## src/rtl/mem_access_unit.sv

```systemverilog
// -----------------------------------------------------------------------------
// mem_access_unit
//
// Load/store sequencer between the register file's memory ports and an
// external handshaked memory bus. A request in IDLE captures the address,
// store data, destination and access type. One bus transaction then runs with
// wait-state support and an optional timeout. Load data returns to the
// register file with a one-hot, active-low, single-cycle write strobe.
//
// Optional feature macro: MEM_ACCESS_BYTE_EN
//   defined   : BYTEb=0 selects a byte access (BITS must be 16). Byte lanes are
//               chosen by addr[0], store data is replicated on both lanes, and
//               the loaded lane is zero-extended.
//   undefined : BYTEb is ignored and every access is a full word.
//
// Ports
//   CLK        in   clock, rising edge
//   RSTb       in   asynchronous active-low reset
//   LD_STARTb  in   active-low load request (sampled in IDLE)
//   ST_STARTb  in   active-low store request (sampled in IDLE)
//   BYTEb      in   active-low byte access select
//   DEST_SEL   in   load destination register index
//   addr_in    in   access address
//   data_in    in   store data
//   inM        out  load data to the register file
//   LD_reg_Mb  out  active-low one-hot load strobe
//   BUSYb      out  low while a transaction is in flight
//   ERRb       out  one-cycle active-low error pulse
//   BUS_ADDR   out  memory address
//   BUS_WDATA  out  memory write data
//   BUS_RDATA  in   memory read data
//   BUS_RDb    out  active-low read strobe
//   BUS_WRb    out  active-low write strobe
//   BUS_BEb    out  active-low byte-lane enables (bit 0 = low byte)
//   BUS_ACKb   in   active-low transfer acknowledge
// -----------------------------------------------------------------------------
module mem_access_unit #(
   parameter int BITS       = 16,
   parameter int REG_BITS   = 3,
   parameter int WAIT_LIMIT = 15
) (
   input  logic                   CLK,
   input  logic                   RSTb,
   input  logic                   LD_STARTb,
   input  logic                   ST_STARTb,
   input  logic                   BYTEb,
   input  logic [REG_BITS-1:0]    DEST_SEL,
   input  logic [BITS-1:0]        addr_in,
   input  logic [BITS-1:0]        data_in,
   output logic [BITS-1:0]        inM,
   output logic [2**REG_BITS-1:0] LD_reg_Mb,
   output logic                   BUSYb,
   output logic                   ERRb,
   output logic [BITS-1:0]        BUS_ADDR,
   output logic [BITS-1:0]        BUS_WDATA,
   input  logic [BITS-1:0]        BUS_RDATA,
   output logic                   BUS_RDb,
   output logic                   BUS_WRb,
   output logic [1:0]             BUS_BEb,
   input  logic                   BUS_ACKb
);

   localparam int         NREG     = 2**REG_BITS;
   localparam int         HALF     = BITS / 2;
   localparam logic [7:0] WAIT_LIM = 8'(WAIT_LIMIT);

   typedef enum logic [1:0] {
      IDLE   = 2'd0,
      ACCESS = 2'd1,
      WB     = 2'd2
   } state_t;

   state_t                state_q,     state_d;
   logic                  op_ld_q,     op_ld_d;
   logic [REG_BITS-1:0]   dest_q,      dest_d;
   logic [7:0]            wait_cnt_q,  wait_cnt_d;
   logic [BITS-1:0]       in_m_q,      in_m_d;
   logic [NREG-1:0]       ld_reg_q,    ld_reg_d;
   logic                  busy_q,      busy_d;
   logic                  err_q,       err_d;
   logic [BITS-1:0]       bus_addr_q,  bus_addr_d;
   logic [BITS-1:0]       bus_wdata_q, bus_wdata_d;
   logic                  bus_rd_q,    bus_rd_d;
   logic                  bus_wr_q,    bus_wr_d;
   logic [1:0]            bus_be_q,    bus_be_d;

`ifdef MEM_ACCESS_BYTE_EN
   logic                  byte_q,      byte_d;
   logic [HALF-1:0]       rd_lane;
`else
   // BYTEb has no function in the word-only build.
   logic                  unused_byteb;
   assign unused_byteb = BYTEb;
`endif

   logic [BITS-1:0]       load_data;

`ifdef MEM_ACCESS_BYTE_EN
   // addr[0]=1 selects the high lane, addr[0]=0 the low lane.
   assign rd_lane   = bus_addr_q[0] ? BUS_RDATA[BITS-1:HALF] : BUS_RDATA[HALF-1:0];
   assign load_data = byte_q ? {{(BITS-HALF){1'b0}}, rd_lane} : BUS_RDATA;
`else
   assign load_data = BUS_RDATA;
`endif

   always_ff @(posedge CLK or negedge RSTb) begin
      if (!RSTb) begin
         state_q     <= IDLE;
         op_ld_q     <= 1'b0;
         dest_q      <= '0;
         wait_cnt_q  <= '0;
         in_m_q      <= '0;
         ld_reg_q    <= '1;
         busy_q      <= 1'b1;
         err_q       <= 1'b1;
         bus_addr_q  <= '0;
         bus_wdata_q <= '0;
         bus_rd_q    <= 1'b1;
         bus_wr_q    <= 1'b1;
         bus_be_q    <= 2'b11;
`ifdef MEM_ACCESS_BYTE_EN
         byte_q      <= 1'b0;
`endif
      end else begin
         state_q     <= state_d;
         op_ld_q     <= op_ld_d;
         dest_q      <= dest_d;
         wait_cnt_q  <= wait_cnt_d;
         in_m_q      <= in_m_d;
         ld_reg_q    <= ld_reg_d;
         busy_q      <= busy_d;
         err_q       <= err_d;
         bus_addr_q  <= bus_addr_d;
         bus_wdata_q <= bus_wdata_d;
         bus_rd_q    <= bus_rd_d;
         bus_wr_q    <= bus_wr_d;
         bus_be_q    <= bus_be_d;
`ifdef MEM_ACCESS_BYTE_EN
         byte_q      <= byte_d;
`endif
      end
   end

   always_comb begin
      state_d     = state_q;
      op_ld_d     = op_ld_q;
      dest_d      = dest_q;
      wait_cnt_d  = wait_cnt_q;
      in_m_d      = in_m_q;
      ld_reg_d    = '1;         // the load strobe and error flag are pulses
      busy_d      = busy_q;
      err_d       = 1'b1;
      bus_addr_d  = bus_addr_q;
      bus_wdata_d = bus_wdata_q;
      bus_rd_d    = bus_rd_q;
      bus_wr_d    = bus_wr_q;
      bus_be_d    = bus_be_q;
`ifdef MEM_ACCESS_BYTE_EN
      byte_d      = byte_q;
`endif

      unique case (state_q)
         IDLE: begin
            if (!LD_STARTb && !ST_STARTb) begin
               // Conflicting requests: reject both and flag it.
               err_d = 1'b0;
            end else if (!LD_STARTb || !ST_STARTb) begin
               state_d    = ACCESS;
               op_ld_d    = !LD_STARTb;
               dest_d     = DEST_SEL;
               wait_cnt_d = '0;
               busy_d     = 1'b0;
               bus_addr_d = addr_in;
               // Strobes are registered here so they are low for the whole
               // first ACCESS cycle.
               bus_rd_d   = LD_STARTb;
               bus_wr_d   = !LD_STARTb;
`ifdef MEM_ACCESS_BYTE_EN
               byte_d = !BYTEb;
               if (!BYTEb) begin
                  bus_be_d    = addr_in[0] ? 2'b01 : 2'b10;
                  bus_wdata_d = {data_in[HALF-1:0], data_in[HALF-1:0]};
               end else begin
                  bus_be_d    = 2'b00;
                  bus_wdata_d = data_in;
               end
`else
               bus_be_d    = 2'b00;
               bus_wdata_d = data_in;
`endif
            end
         end

         ACCESS: begin
            // Ack is checked first so an ack on the limit cycle wins.
            if (!BUS_ACKb) begin
               bus_rd_d = 1'b1;
               bus_wr_d = 1'b1;
               bus_be_d = 2'b11;
               if (op_ld_q) begin
                  state_d = WB;
                  in_m_d  = load_data;
                  for (int i = 0; i < NREG; i++) begin
                     ld_reg_d[i] = (dest_q != REG_BITS'(i));
                  end
               end else begin
                  state_d = IDLE;
                  busy_d  = 1'b1;
               end
            end else if ((WAIT_LIM != 8'd0) && ((wait_cnt_q + 8'd1) == WAIT_LIM)) begin
               state_d    = IDLE;
               wait_cnt_d = wait_cnt_q + 8'd1;
               busy_d     = 1'b1;
               err_d      = 1'b0;
               bus_rd_d   = 1'b1;
               bus_wr_d   = 1'b1;
               bus_be_d   = 2'b11;
            end else begin
               // Saturate so an unlimited wait cannot wrap the counter.
               wait_cnt_d = (wait_cnt_q == 8'hFF) ? wait_cnt_q : wait_cnt_q + 8'd1;
            end
         end

         WB: begin
            state_d = IDLE;
            busy_d  = 1'b1;
         end

         default: begin
            state_d = IDLE;
            busy_d  = 1'b1;
         end
      endcase
   end

   assign inM       = in_m_q;
   assign LD_reg_Mb = ld_reg_q;
   assign BUSYb     = busy_q;
   assign ERRb      = err_q;
   assign BUS_ADDR  = bus_addr_q;
   assign BUS_WDATA = bus_wdata_q;
   assign BUS_RDb   = bus_rd_q;
   assign BUS_WRb   = bus_wr_q;
   assign BUS_BEb   = bus_be_q;

endmodule
```

## config.mk

```make
export PLATFORM = ihp-sg13g2
export DESIGN_NAME = mem_access_unit
export DESIGN_NICKNAME = d
export VERILOG_FILES = /design/src/rtl/mem_access_unit.sv
export SDC_FILE = /design/constraint.sdc
export NUM_CORES = 1
export LEC_CHECK = 0
export BUFFER_PORTS_ARGS = -buffer_cell sg13g2_buf_2
export CAP_MARGIN = 20
export CELL_PAD_IN_SITES_DETAIL_PLACEMENT = 0
export CELL_PAD_IN_SITES_GLOBAL_PLACEMENT = 1
export CORE_ASPECT_RATIO = 0.9
export CORE_MARGIN = 25
export CORE_UTILIZATION = 45
export CTS_CLUSTER_SIZE = 7
export DETAILED_ROUTE_END_ITERATION = 6
export GPL_TIMING_DRIVEN = 0
export PLACE_DENSITY_LB_ADDON = 0.1
export SLEW_MARGIN = 10
export SYNTH_ARGS = -nofsm -noshare
export SYNTH_HDL_FRONTEND = slang
export SYNTH_SLANG_ARGS = --single-unit
```

## constraint.sdc

```tcl
create_clock -name CLK -period 1.65 [get_ports CLK]
set_input_delay 0.33 -clock CLK [delete_from_list [all_inputs] [get_ports CLK]]
set_output_delay 0.33 -clock CLK [all_outputs]
set_load 0.01 [all_outputs]
```

==> flow_summary.json, run 1 <==
{
  "place_ws_ns": -0.00559,
  "wl_mm": 11.6,
  "crit_fanout": 8,
  "tightest_slew_ns": 0.249,
  "num-fill-cells": 649,
  "worstReg2RegStart": "state_q[0]$_DFFE_PN0P_",
  "hold_buffers": 0,
  "syn_avg_cell_area_um2": 24.9,
  "synth_warnings": 1,
  "ir_drop_v": 0.0113,
  "dp_hpwl_mm": 9.47,
  "grt_pass1_wl_mm": 17.4,
  "hold_viol_final": 0,
  "path_cells": "nor2b_2, nand3b_1, buf_4, inv_8, buf_2, buf_16, buf_1, mux2_1",
  "regArea_um2": 3670,
  "grt_use_total_pct": 6.05,
  "arrival_ns": 1.71,
  "die_area_um2": 26800,
  "dr_total_vias": 2205,
  "n_antenna_cell": 0,
  "yosys.cell_count.top_type": "dfrbpq_1",
  "start_util_pct": 46.0,
  "root_buffer": "buf_4",
  "post_cts_resized": 1,
  "status": "finished with violations",
  "tap_cells": 0,
  "fin_tns_setup_ns": 0,
  "drc": 0,
  "postRouteAntennaNets": 0,
  "synth_common_cells": "dfrbpq_1 (75), mux2_1 (44), inv_1 (17)",
  "crit_type": "reg -> reg",
  "grt_antenna_before_repair": 0,
  "port_buffers": 117,
  "syn_area_um2": 5800,
  "startpoint": "state_q[0]$_DFFE_PN0P_",
  "ys_ff_latch": 75,
  "drive_above_1_share_pct": 39.6,
  "synth.top_cells.by_area": "dfrbpq_1 (63%), mux2_1 (14%), buf_16 (3.9%)",
  "clk_pin_slew_ns": 0.03,
  "fmax_mhz": 663,
  "place.gp.congestion": 0.575,
  "cts_tree": "built",
  "postCtsSetupBuffers": 0,
  "endpoint": "inM[13]$_DFFE_PN0P_",
  "ff2ff_setup_slack_ns": 0.14,
  "synth_top_cell_area_share_pct": 63.3,
  "clock_sinks": 75,
  "dr.pass1.iters": 4,
  "drt_iter0_drc": 152,
  "wl_per_cell_um": 29.6,
  "critPathMaxStageDelay_ns": 0.25,
  "slowest_stage": "dfrbpq_1",
  "syn-num-nets": 290,
  "cp-start-kind": "flop",
  "rsz0062_at_grt": "no",
  "clk-insertion-delay-late_ns": 0.33,
  "setup_viol": 0,
  "violations": "max-fanout violations",
  "ys.flop_type": "dfrbpq_1",
  "leakage_nw": 378,
  "grt_pass1_vias": 2492,
  "slew_violations": 0,
  "r2r_cells": 8,
  "fanout_violations": 1,
  "yosysUniqueCellTypes": 32,
  "required_ns": 1.86,
  "min-delay-path-class": "in -> reg",
  "synth-seq-area-share_pct": 63.3,
  "grt.overflow.total": 0,
  "cts_buffers": 17,
  "grt_max_degree": 17,
  "htree_num_levels": 4,
  "routed_via_density": 5.60,
  "period_needed_ns": 1.51,
  "maxCapViolCount": 0,
  "min_period_over_period_pct": 91.4,
  "max_slew_margin_pct": 90.1,
  "syn_to_final_growth_pct": 28.3,
  "synth_area_leader_cell": "dfrbpq_1",
  "core_area_um2": 12600,
  "synth_cells": 233,
  "io_pins": 119,
  "r2r_end": "inM[13]$_DFFE_PN0P_",
  "die_w_um": 170,
  "multiInputGateArea_um2": 1710,
  "worstSetupEndpointType": "flop",
  "postLayoutSetupSlackWorst_ns": 0.143,
  "die_h_um": 158,
  "num_rows": 28,
  "power.density_nw_per_um2": 904,
  "fin_skew_ns": 0.00535,
  "nNetsFinal": 448,
  "clk_path_buf_depth": 2
}
power breakdown:
part	internal (mW)	switching (mW)
clock network	0.738	0.464
logic	1.04	0.735
registers	3.49	0.268
per-layer routing:
metal | GRT usage [%] | part of all wire (%) | wire length [um] | up-vias
Metal3 | 11.4 | 53 | 6120 | 35
Metal4 | 0 | 0.82 | 96 | 0
Metal2 | 12.9 | 47 | 5430 | 975
Metal5 | 0 | 0 | 0 | -
Metal1 | - | - | - | 1195
kinds of logic (layout without fill, tap and decap cells):
kind of cell	Yosys count	in the layout	share of synthesized area [%]
simple gates	53	53	8.85
buf+inv	29	190	7.23
xor+xnor	1	1	0.250
mux	51	51	16.2
compound gates	24	24	4.16
flops	75	75	63.3
critical path: cells and delay by family (launching register included):
family                 cells  cell delay [ns]
AND/OR/NAND/NOR            2             0.32
flip-flops                 1             0.25
multiplexers               1             0.20
buffers and inverters      5             0.62
cell type report:
cell class                 count  area share (%)
sequential                    75            49.4
multi-input combinational    129            22.9
timing repair buffer         139            16.4
clock buffer                  17            5.27
buffer                        11            4.14
inverter                      18            1.49
clock inverter                 5           0.366
worst min-delay path by stage:
stage	slack (ns)	cells past startpoint	to	startpoint
2_1_floorplan	0.26	2	op_ld_q$_DFFE_PN0P_	op_ld_q$_DFFE_PN0P_
3_3_place_gp	0.28	2	op_ld_q$_DFFE_PN0P_	op_ld_q$_DFFE_PN0P_
3_5_place_dp	0.28	2	op_ld_q$_DFFE_PN0P_	op_ld_q$_DFFE_PN0P_
4_1_cts	0.18	2	BUS_ADDR[11]$_DFFE_PN0P_	addr_in[11]
5_1_grt	0.16	2	BUS_WDATA[1]$_DFFE_PN0P_	data_in[1]
6_report	0.19	2	BUS_ADDR[11]$_DFFE_PN0P_	addr_in[11]
flip-flops by register name, indices dropped and copies added (netlist names), 2 cells and up:
register and flops:
BUS_ADDR 16, BUS_WDATA 16, inM 16, LD_reg_Mb 8, wait_cnt_q 8, dest_q 3
state_q 2
placed cells by master, fill, tap and decap left out, types with 3 or more instances in the layout:
| cell type | count |
|---|---|
| a21oi_1 | 7 |
| a22oi_1 | 6 |
| buf_1 | 23 |
| buf_16 | 5 |
| buf_2 | 118 |
| buf_4 | 4 |
| buf_8 | 17 |
| dfrbpq_1 | 75 |
| inv_1 | 22 |
| mux2_1 | 44 |
| mux2_2 | 7 |
| nand2_1 | 8 |
| nand2b_1 | 5 |
| nand3_1 | 6 |
| nand4_1 | 4 |
| nor2_1 | 7 |
| nor3_1 | 4 |
| nor4_1 | 3 |
| o21ai_1 | 8 |
| or3_1 | 3 |
through the flow:
stage / instances / total power [mW] / utilization [%] / hold WS, ns / cell area (um2)
2_1_floorplan: 233 / 4.77 / - / 0.263 / 5800
3_3_place_gp: 350 / 5.55 / 54.5 / 0.277 / 6860
3_5_place_dp: 372 / 5.60 / 55.7 / 0.279 / 7020
4_1_cts: 394 / 6.82 / 59.1 / 0.178 / 7440
5_1_grt: 394 / 7.08 / 59.1 / 0.161 / 7440
6_report: 394 / 6.73 / 59.1 / 0.191 / 7440
No activity file was read; power rests on OpenSTA's default activity.
==> run 2: changes to the inputs <==
--- a/config.mk
+++ b/config.mk
@@ -5,13 +5,14 @@
 export SDC_FILE = /design/constraint.sdc
 export NUM_CORES = 1
 export LEC_CHECK = 0
+export ABC_AREA = 1
 export BUFFER_PORTS_ARGS = -buffer_cell sg13g2_buf_2
 export CAP_MARGIN = 20
 export CELL_PAD_IN_SITES_DETAIL_PLACEMENT = 0
 export CELL_PAD_IN_SITES_GLOBAL_PLACEMENT = 1
 export CORE_ASPECT_RATIO = 0.9
 export CORE_MARGIN = 25
-export CORE_UTILIZATION = 45
+export CORE_UTILIZATION = 43
 export CTS_CLUSTER_SIZE = 7
 export DETAILED_ROUTE_END_ITERATION = 6
 export GPL_TIMING_DRIVEN = 0
==> constraint.sdc (replaced) <==
create_clock -name CLK -period 1.79 [get_ports CLK]
set_input_delay 0.358 -clock CLK [delete_from_list [all_inputs] [get_ports CLK]]
set_output_delay 0.358 -clock CLK [all_outputs]
set_load 0.01 [all_outputs]
==> run 2 against run 1 <==
- sequential power down 9.0%
- the flow still finishes with violations (max-fanout violations)
- core utilization down 0.52 points
- flip-flop and latch count unchanged
- sequential share of layout area up 2.7 points
- largest power group unchanged
- clock power down 8%
- hold slack better by 0.020 ns
- non-clock buffer count down 7
- cell area down 5.2%
- register-to-register slack better by 0.32 ns
- largest cell class unchanged
- synthesized cell count up 1.7%
- die area down 1.3%
==> flow_summary.json, run 2 <==
{
  "dp_hpwl_mm": 9.13,
  "root_buffer": "buf_4",
  "clk_pin_slew_ns": 0.03,
  "maxCapViolCount": 0,
  "worstSetupEndpointType": "flop",
  "tap_cells": 0,
  "num_rows": 27,
  "crit_fanout": 8,
  "grt_pass1_wl_mm": 16.5,
  "post_cts_resized": 0,
  "mostFrequentLayoutCell": "buf_2",
  "place_ws_ns": 0.364,
  "r2r_cells": 8,
  "leakage_nw": 360,
  "arrival_ns": 1.51,
  "min_period_over_period_pct": 74.2,
  "syn-num-nets": 294,
  "die_h_um": 157,
  "crit_type": "reg -> reg",
  "grt_antenna_before_repair": 0,
  "power.density_nw_per_um2": 840,
  "max_slew_margin_pct": 90.5,
  "place.gp.congestion": 0.542,
  "fmax_mhz": 753,
  "drt_iter0_drc": 80,
  "grt.overflow.total": 0,
  "synth.top_cells.by_area": "dfrbpq_1 (68%), mux2_1 (16%), nand2_1 (3.5%)",
  "wl_mm": 11.2,
  "drive_above_1_share_pct": 35.4,
  "clk_path_buf_depth": 2,
  "cts_buffers": 17,
  "synth_area_leader_cell": "dfrbpq_1",
  "htree_num_levels": 4,
  "yosys.cell_count.top_type": "dfrbpq_1",
  "wl_per_cell_um": 28.3,
  "core_area_um2": 12100,
  "ir_drop_v": 0.00689,
  "num-fill-cells": 620,
  "fin_tns_setup_ns": 0,
  "r2r_end": "LD_reg_Mb[7]$_DFF_PN1_",
  "dr_total_vias": 2089,
  "fin_util_pct": 58.6,
  "die_w_um": 169,
  "syn_area_um2": 5440,
  "holdPathStages": 3,
  "synth-seq-area-share_pct": 67.6,
  "tightest_slew_ns": 0.238,
  "routed_via_density": 5.29,
  "ys_ff_latch": 75,
  "cp-start-kind": "flop",
  "placed_cells": 373,
  "start_util_pct": 45.1,
  "power_mw": 5.93,
  "period_needed_ns": 1.33,
  "postLayoutSetupSlackWorst_ns": 0.463,
  "ff2ff_setup_slack_ns": 0.46,
  "nNetsFinal": 449,
  "n_antenna_cell": 0,
  "clk-insertion-delay-late_ns": 0.33,
  "ys.flop_type": "dfrbpq_1",
  "syn_avg_cell_area_um2": 22.9,
  "slew_violations": 0,
  "fanout_violations": 1,
  "syn_to_final_growth_pct": 29.8,
  "grt_max_degree": 17,
  "stdcell_count": 395,
  "yosysUniqueCellTypes": 18,
  "hold_end": "dest_q[1]$_DFFE_PN0P_",
  "synth_common_cells": "dfrbpq_1 (75), mux2_1 (49), inv_1 (28)",
  "hp-start": "DEST_SEL[1]",
  "grt_use_total_pct": 5.85,
  "die_area_um2": 26400,
  "grt_pass1_vias": 2345,
  "clock_sinks": 75,
  "hold_buffers": 0,
  "synth_top_cell_area_share_pct": 67.6,
  "required_ns": 1.97,
  "min-delay-path-class": "in -> reg",
  "hold_viol_final": 0,
  "cts_tree": "built",
  "drc": 0,
  "rsz0062_at_grt": "no",
  "io_pins": 119,
  "postCtsSetupBuffers": 0,
  "status": "finished with violations",
  "port_buffers": 117,
  "violations": "max-fanout violations",
  "postRouteAntennaNets": 0,
  "dr.pass1.iters": 4,
  "mostFrequentLayoutCells": "buf_2 (119), dfrbpq_1 (75), mux2_1 (49), inv_1 (33), nand2_1 (26)",
  "synth_warnings": 1,
  "fin_skew_ns": 0.00260,
  "setup_viol": 0,
  "worstReg2RegStart": "state_q[0]$_DFFE_PN0P_",
  "synth_cells": 237
}
-- run 2: cell types whose count changed in the layout (fill, tap and decap cells not counted), moves of 6 or more --
cell     delta
a22oi_1     -6
inv_1      +11
mux2_2      -7
nand2_1    +18
nor3_1      +9
-- run 2: worst max-delay path: stages, from the launching register on --
cell and delay, ns:
dfrbpq_1 0.19, inv_1 0.04, nor2_1 0.13, inv_1 0.06, nor3_1 0.12, buf_2 0.15
buf_1 0.22, nand2_1 0.16, nor3_1 0.12
-- run 2: final cells by class --
| cell class | count | area [um2] | share of cell area, % |
|---|---|---|---|
| multi-input combinational | 127 | 1560 | 22.1 |
| buffer | 7 | 54.4 | 0.771 |
| clock inverter | 5 | 27.2 | 0.386 |
| clock buffer | 17 | 392 | 5.55 |
| inverter | 28 | 152 | 2.16 |
| timing repair buffer | 136 | 1200 | 17.0 |
| sequential | 75 | 3670 | 52.1 |
-- run 2: how the worst max path moves through the flow --
stage	start	to	slack, ns
2_1_floorplan	ST_STARTb	wait_cnt_q[3]$_DFFE_PN0P_	0.69
3_3_place_gp	RSTb	inM[5]$_DFFE_PN0P_	0.27
3_5_place_dp	LD_STARTb	wait_cnt_q[4]$_DFFE_PN0P_	0.36
4_1_cts	state_q[0]$_DFFE_PN0P_	LD_reg_Mb[7]$_DFF_PN1_	0.44
5_1_grt	state_q[0]$_DFFE_PN0P_	LD_reg_Mb[7]$_DFF_PN1_	0.30
6_report	state_q[0]$_DFFE_PN0P_	LD_reg_Mb[7]$_DFF_PN1_	0.46
-- run 2: power breakdown --
group / internal, mW / total (mW) / switching, mW
combinational: 0.772 / 1.41 / 0.634
sequential: 3.20 / 3.42 / 0.219
clock: 0.680 / 1.10 / 0.423
total: 4.65 / 5.93 / 1.28
-- run 2: logic make-up after synthesis --
kind of cell / Yosys count / share of synthesized area [%]
xor gates and xnor gates: 1 / 0.267
muxes: 49 / 16.3
DFF: 75 / 67.6
AOI/OAI and AO/OA: 10 / 1.77
and+or+nand+nor: 67 / 10.2
buffers and inverters: 35 / 3.80
-- run 2: metrics by stage --
stage / cell area (um2) / hold WS (ns)
finish: 7060 / 0.211
global route: 7060 / 0.182
CTS: 7060 / 0.203
detailed placement: 6640 / 0.280
global placement: 6500 / 0.278
floorplan: 5440 / 0.265
-- run 2: routing by layer --
metal   vias up  part of all wire, %  wire length, um  GRT usage, %
Metal1     1157                    -                -             -
Metal2      919                   50             5580          13.2
Metal3       13                   49             5530          10.5
Metal4        0                 0.59               66             0
Metal5        -                    0                0             0
==> run 3: changes to the inputs <==
--- a/config.mk
+++ b/config.mk
@@ -12,7 +12,7 @@
 export CELL_PAD_IN_SITES_GLOBAL_PLACEMENT = 1
 export CORE_ASPECT_RATIO = 0.9
 export CORE_MARGIN = 25
-export CORE_UTILIZATION = 43
+export CORE_UTILIZATION = 36
 export CTS_CLUSTER_SIZE = 7
 export DETAILED_ROUTE_END_ITERATION = 6
 export GPL_TIMING_DRIVEN = 0
==> constraint.sdc (replaced) <==
create_clock -name CLK -period 1.1 [get_ports CLK]
set_input_delay 0.22 -clock CLK [delete_from_list [all_inputs] [get_ports CLK]]
set_output_delay 0.22 -clock CLK [all_outputs]
set_load 0.01 [all_outputs]
==> run 3 against run 2 <==
- the run ends with max-fanout violations, negative setup slack unresolved
- total power is 67% higher
- maximum frequency is 16% higher
- hold slack worse by 0.15 ns
- via count is 2.9% higher
- register-to-register slack worse by 0.51 ns
- clock-buffer cell count stayed put
- cell count is 3.8% higher
- cell area is 3.7% higher
- sequential power is 63% higher
- critical path type unchanged
==> flow_summary.json, run 3 (same netlist as run 2, synthesis figures left out) <==
{
  "status": "finished with violations",
  "violations": "max-fanout violations, negative setup slack",
  "power.density_nw_per_um2": 1350,
  "crit_type": "reg -> reg",
  "wl_per_cell_um": 28.8,
  "n_antenna_cell": 0,
  "setup_viol": 7,
  "fanout_violations": 1,
  "mostFrequentLayoutCell": "buf_2",
  "postRouteAntennaNets": 0,
  "die_h_um": 167,
  "maxCapViolCount": 0,
  "clk_pin_slew_ns": 0.03,
  "postLayoutSetupSlackWorst_ns": -0.0451,
  "hp-start": "DEST_SEL[1]",
  "required_ns": 1.32,
  "drt_iter0_drc": 100,
  "drive_above_1_share_pct": 42.4,
  "hold_viol_final": 0,
  "r2r_end": "BUS_RDb$_DFFE_PN1P_",
  "routed_via_density": 5.24,
  "grt_use_total_pct": 5.37,
  "pwr-share-seq_pct": 56.4,
  "period_needed_ns": 1.15,
  "io_pins": 119,
  "tightest_slew_ns": 0.234,
  "cts_buffers": 17,
  "r2r_cells": 10,
  "grt_max_degree": 17,
  "crit_fanout": 4,
  "arrival_ns": 1.36,
  "nNetsFinal": 464,
  "hold_buffers": 0,
  "cts_tree": "built",
  "num_rows": 30,
  "power_switching_mw": 2.18,
  "mostFrequentLayoutCells": "buf_2 (126), dfrbpq_1 (72), mux2_1 (49), inv_1 (32), buf_1 (29)",
  "clk-insertion-delay-late_ns": 0.33,
  "fmax_mhz": 873,
  "min-delay-path-class": "in -> reg",
  "use_metal2_pct": 12.3,
  "intPower_mw": 7.71,
  "max_slew_margin_pct": 90.7,
  "grtUsagemetal4_pct": 0,
  "start_util_pct": 37.3,
  "clock_sinks": 75,
  "grt_util_metal3_pct": 9.46,
  "leakage_nw": 502,
  "fin_skew_ns": 0.00258,
  "worstReg2RegStart": "wait_cnt_q[2]$_DFFE_PN0P_",
  "hold_end": "dest_q[1]$_DFFE_PN0P_",
  "fin_util_pct": 50.1,
  "path_cells": "nand2_2, inv_1, nand3_1, nor3_1, nand2_1, nand2_2, nand4_1, buf_2, nand2_2, nand2_2",
  "slowest_stage": "dfrbpq_1",
  "slew_violations": 0,
  "tap_cells": 0,
  "grt_antenna_before_repair": 0,
  "rsz0062_at_grt": "yes",
  "dr.pass1.iters": 4,
  "cp-start-kind": "flop",
  "root_buffer": "buf_4",
  "worstSetupEndpointType": "flop",
  "num-fill-cells": 834,
  "grt.busiest_layer": "Metal2",
  "sw_frac_of_total_pct": 22.0,
  "min_period_over_period_pct": 104,
  "htree_num_levels": 4,
  "dr_total_vias": 2149,
  "die_w_um": 180,
  "critPathMaxStageDelay_ns": 0.20,
  "clk_path_buf_depth": 2,
  "combPwrFrac_pct": 25.2,
  "ff2ff_setup_slack_ns": -0.05,
  "syn_to_final_growth_pct": 34.5,
  "place.gp.congestion": 0.523,
  "holdPathStages": 3,
  "port_buffers": 117,
  "core_area_um2": 14600,
  "die_area_um2": 29900,
  "wl_mm": 11.8,
  "drc": 0,
  "fin_tns_setup_ns": -0.175,
  "dp_hpwl_mm": 9.37,
  "grt_pass1_wl_mm": 17.0,
  "grt.overflow.total": 0,
  "ir_drop_v": 0.0198,
  "clockPowerShare_pct": 18.3,
  "grt_pass1_vias": 2417,
  "crit_top_cell": "nand2_2"
}
[run 3: cell count changes in the layout (fill, tap and decap cells not counted), sizes merged]
cell | before | now
buf | 160 | 175
[run 3: per-layer routing]
metal   up-vias  wire (um)
Metal1     1188          -
Metal2      949       6090
Metal3       12       5680
Metal4        0         35
Metal5        -          0
[run 3: power groups by stage]
stage,logic (mW),clock network [mW],registers (mW)
2_1_floorplan,1.04,0,5.73
3_3_place_gp,2.32,0,5.61
3_5_place_dp,2.37,0,5.60
4_1_cts,2.44,1.86,5.60
5_1_grt,2.73,1.98,5.70
6_report,2.50,1.81,5.58
[run 3: final cells by class]
type	instances	area [um2]	area share [%]
Timing Repair Buffer	151	1360	18.6
Sequential cell	75	3680	50.3
Buffer	7	54.4	0.744
Clock buffer	17	392	5.36
Clock inverter	5	27.2	0.372
Multi-Input combinational cell	127	1650	22.5
Inverter	28	154	2.11
[run 3: metrics by stage]
stage	std cells	hold WS, ns	instance area (um2)	setup slack (ns)	power, mW
after floorplan	237	0.265	5440	0.0919	6.76
after global placement	354	0.279	6500	-0.327	7.93
after detailed placement	373	0.282	6640	-0.276	7.98
after CTS	406	0.0516	7180	-0.00575	9.90
after global routing	410	0.0441	7310	-0.154	10.4
final	410	0.0656	7310	-0.0451	9.89
[run 3: critical path, delay by kind of cell (launching register included)]
family | cells | cell delay (ns)
simple gates | 8 | 0.64
flops | 1 | 0.20
buf+inv | 2 | 0.18
[run 3: worst max-delay path by stage]
stage / from / end / cells after the start
after floorplan: wait_cnt_q[4]$_DFFE_PN0P_ / BUS_BEb[0]$_DFFE_PN1P_ / 7
after global placement: RSTb / inM[15]$_DFFE_PN0P_ / 1
after detailed placement: RSTb / BUS_ADDR[8]$_DFFE_PN0P_ / 5
after CTS: wait_cnt_q[0]$_DFFE_PN0P_ / BUS_RDb$_DFFE_PN1P_ / 8
after global routing: wait_cnt_q[0]$_DFFE_PN0P_ / BUS_BEb[0]$_DFFE_PN1P_ / 8
final: wait_cnt_q[2]$_DFFE_PN0P_ / BUS_RDb$_DFFE_PN1P_ / 10
[run 3: timing repair]
| action | in CTS | in global routing |
|---|---|---|
| cloned | 0 | 0 |
| setup endpoints to repair | 28 | 62 |
| gates resized for setup | 14 | 21 |
| setup buffers | 11 | 4 |
| pin swaps | 5 | 10 |
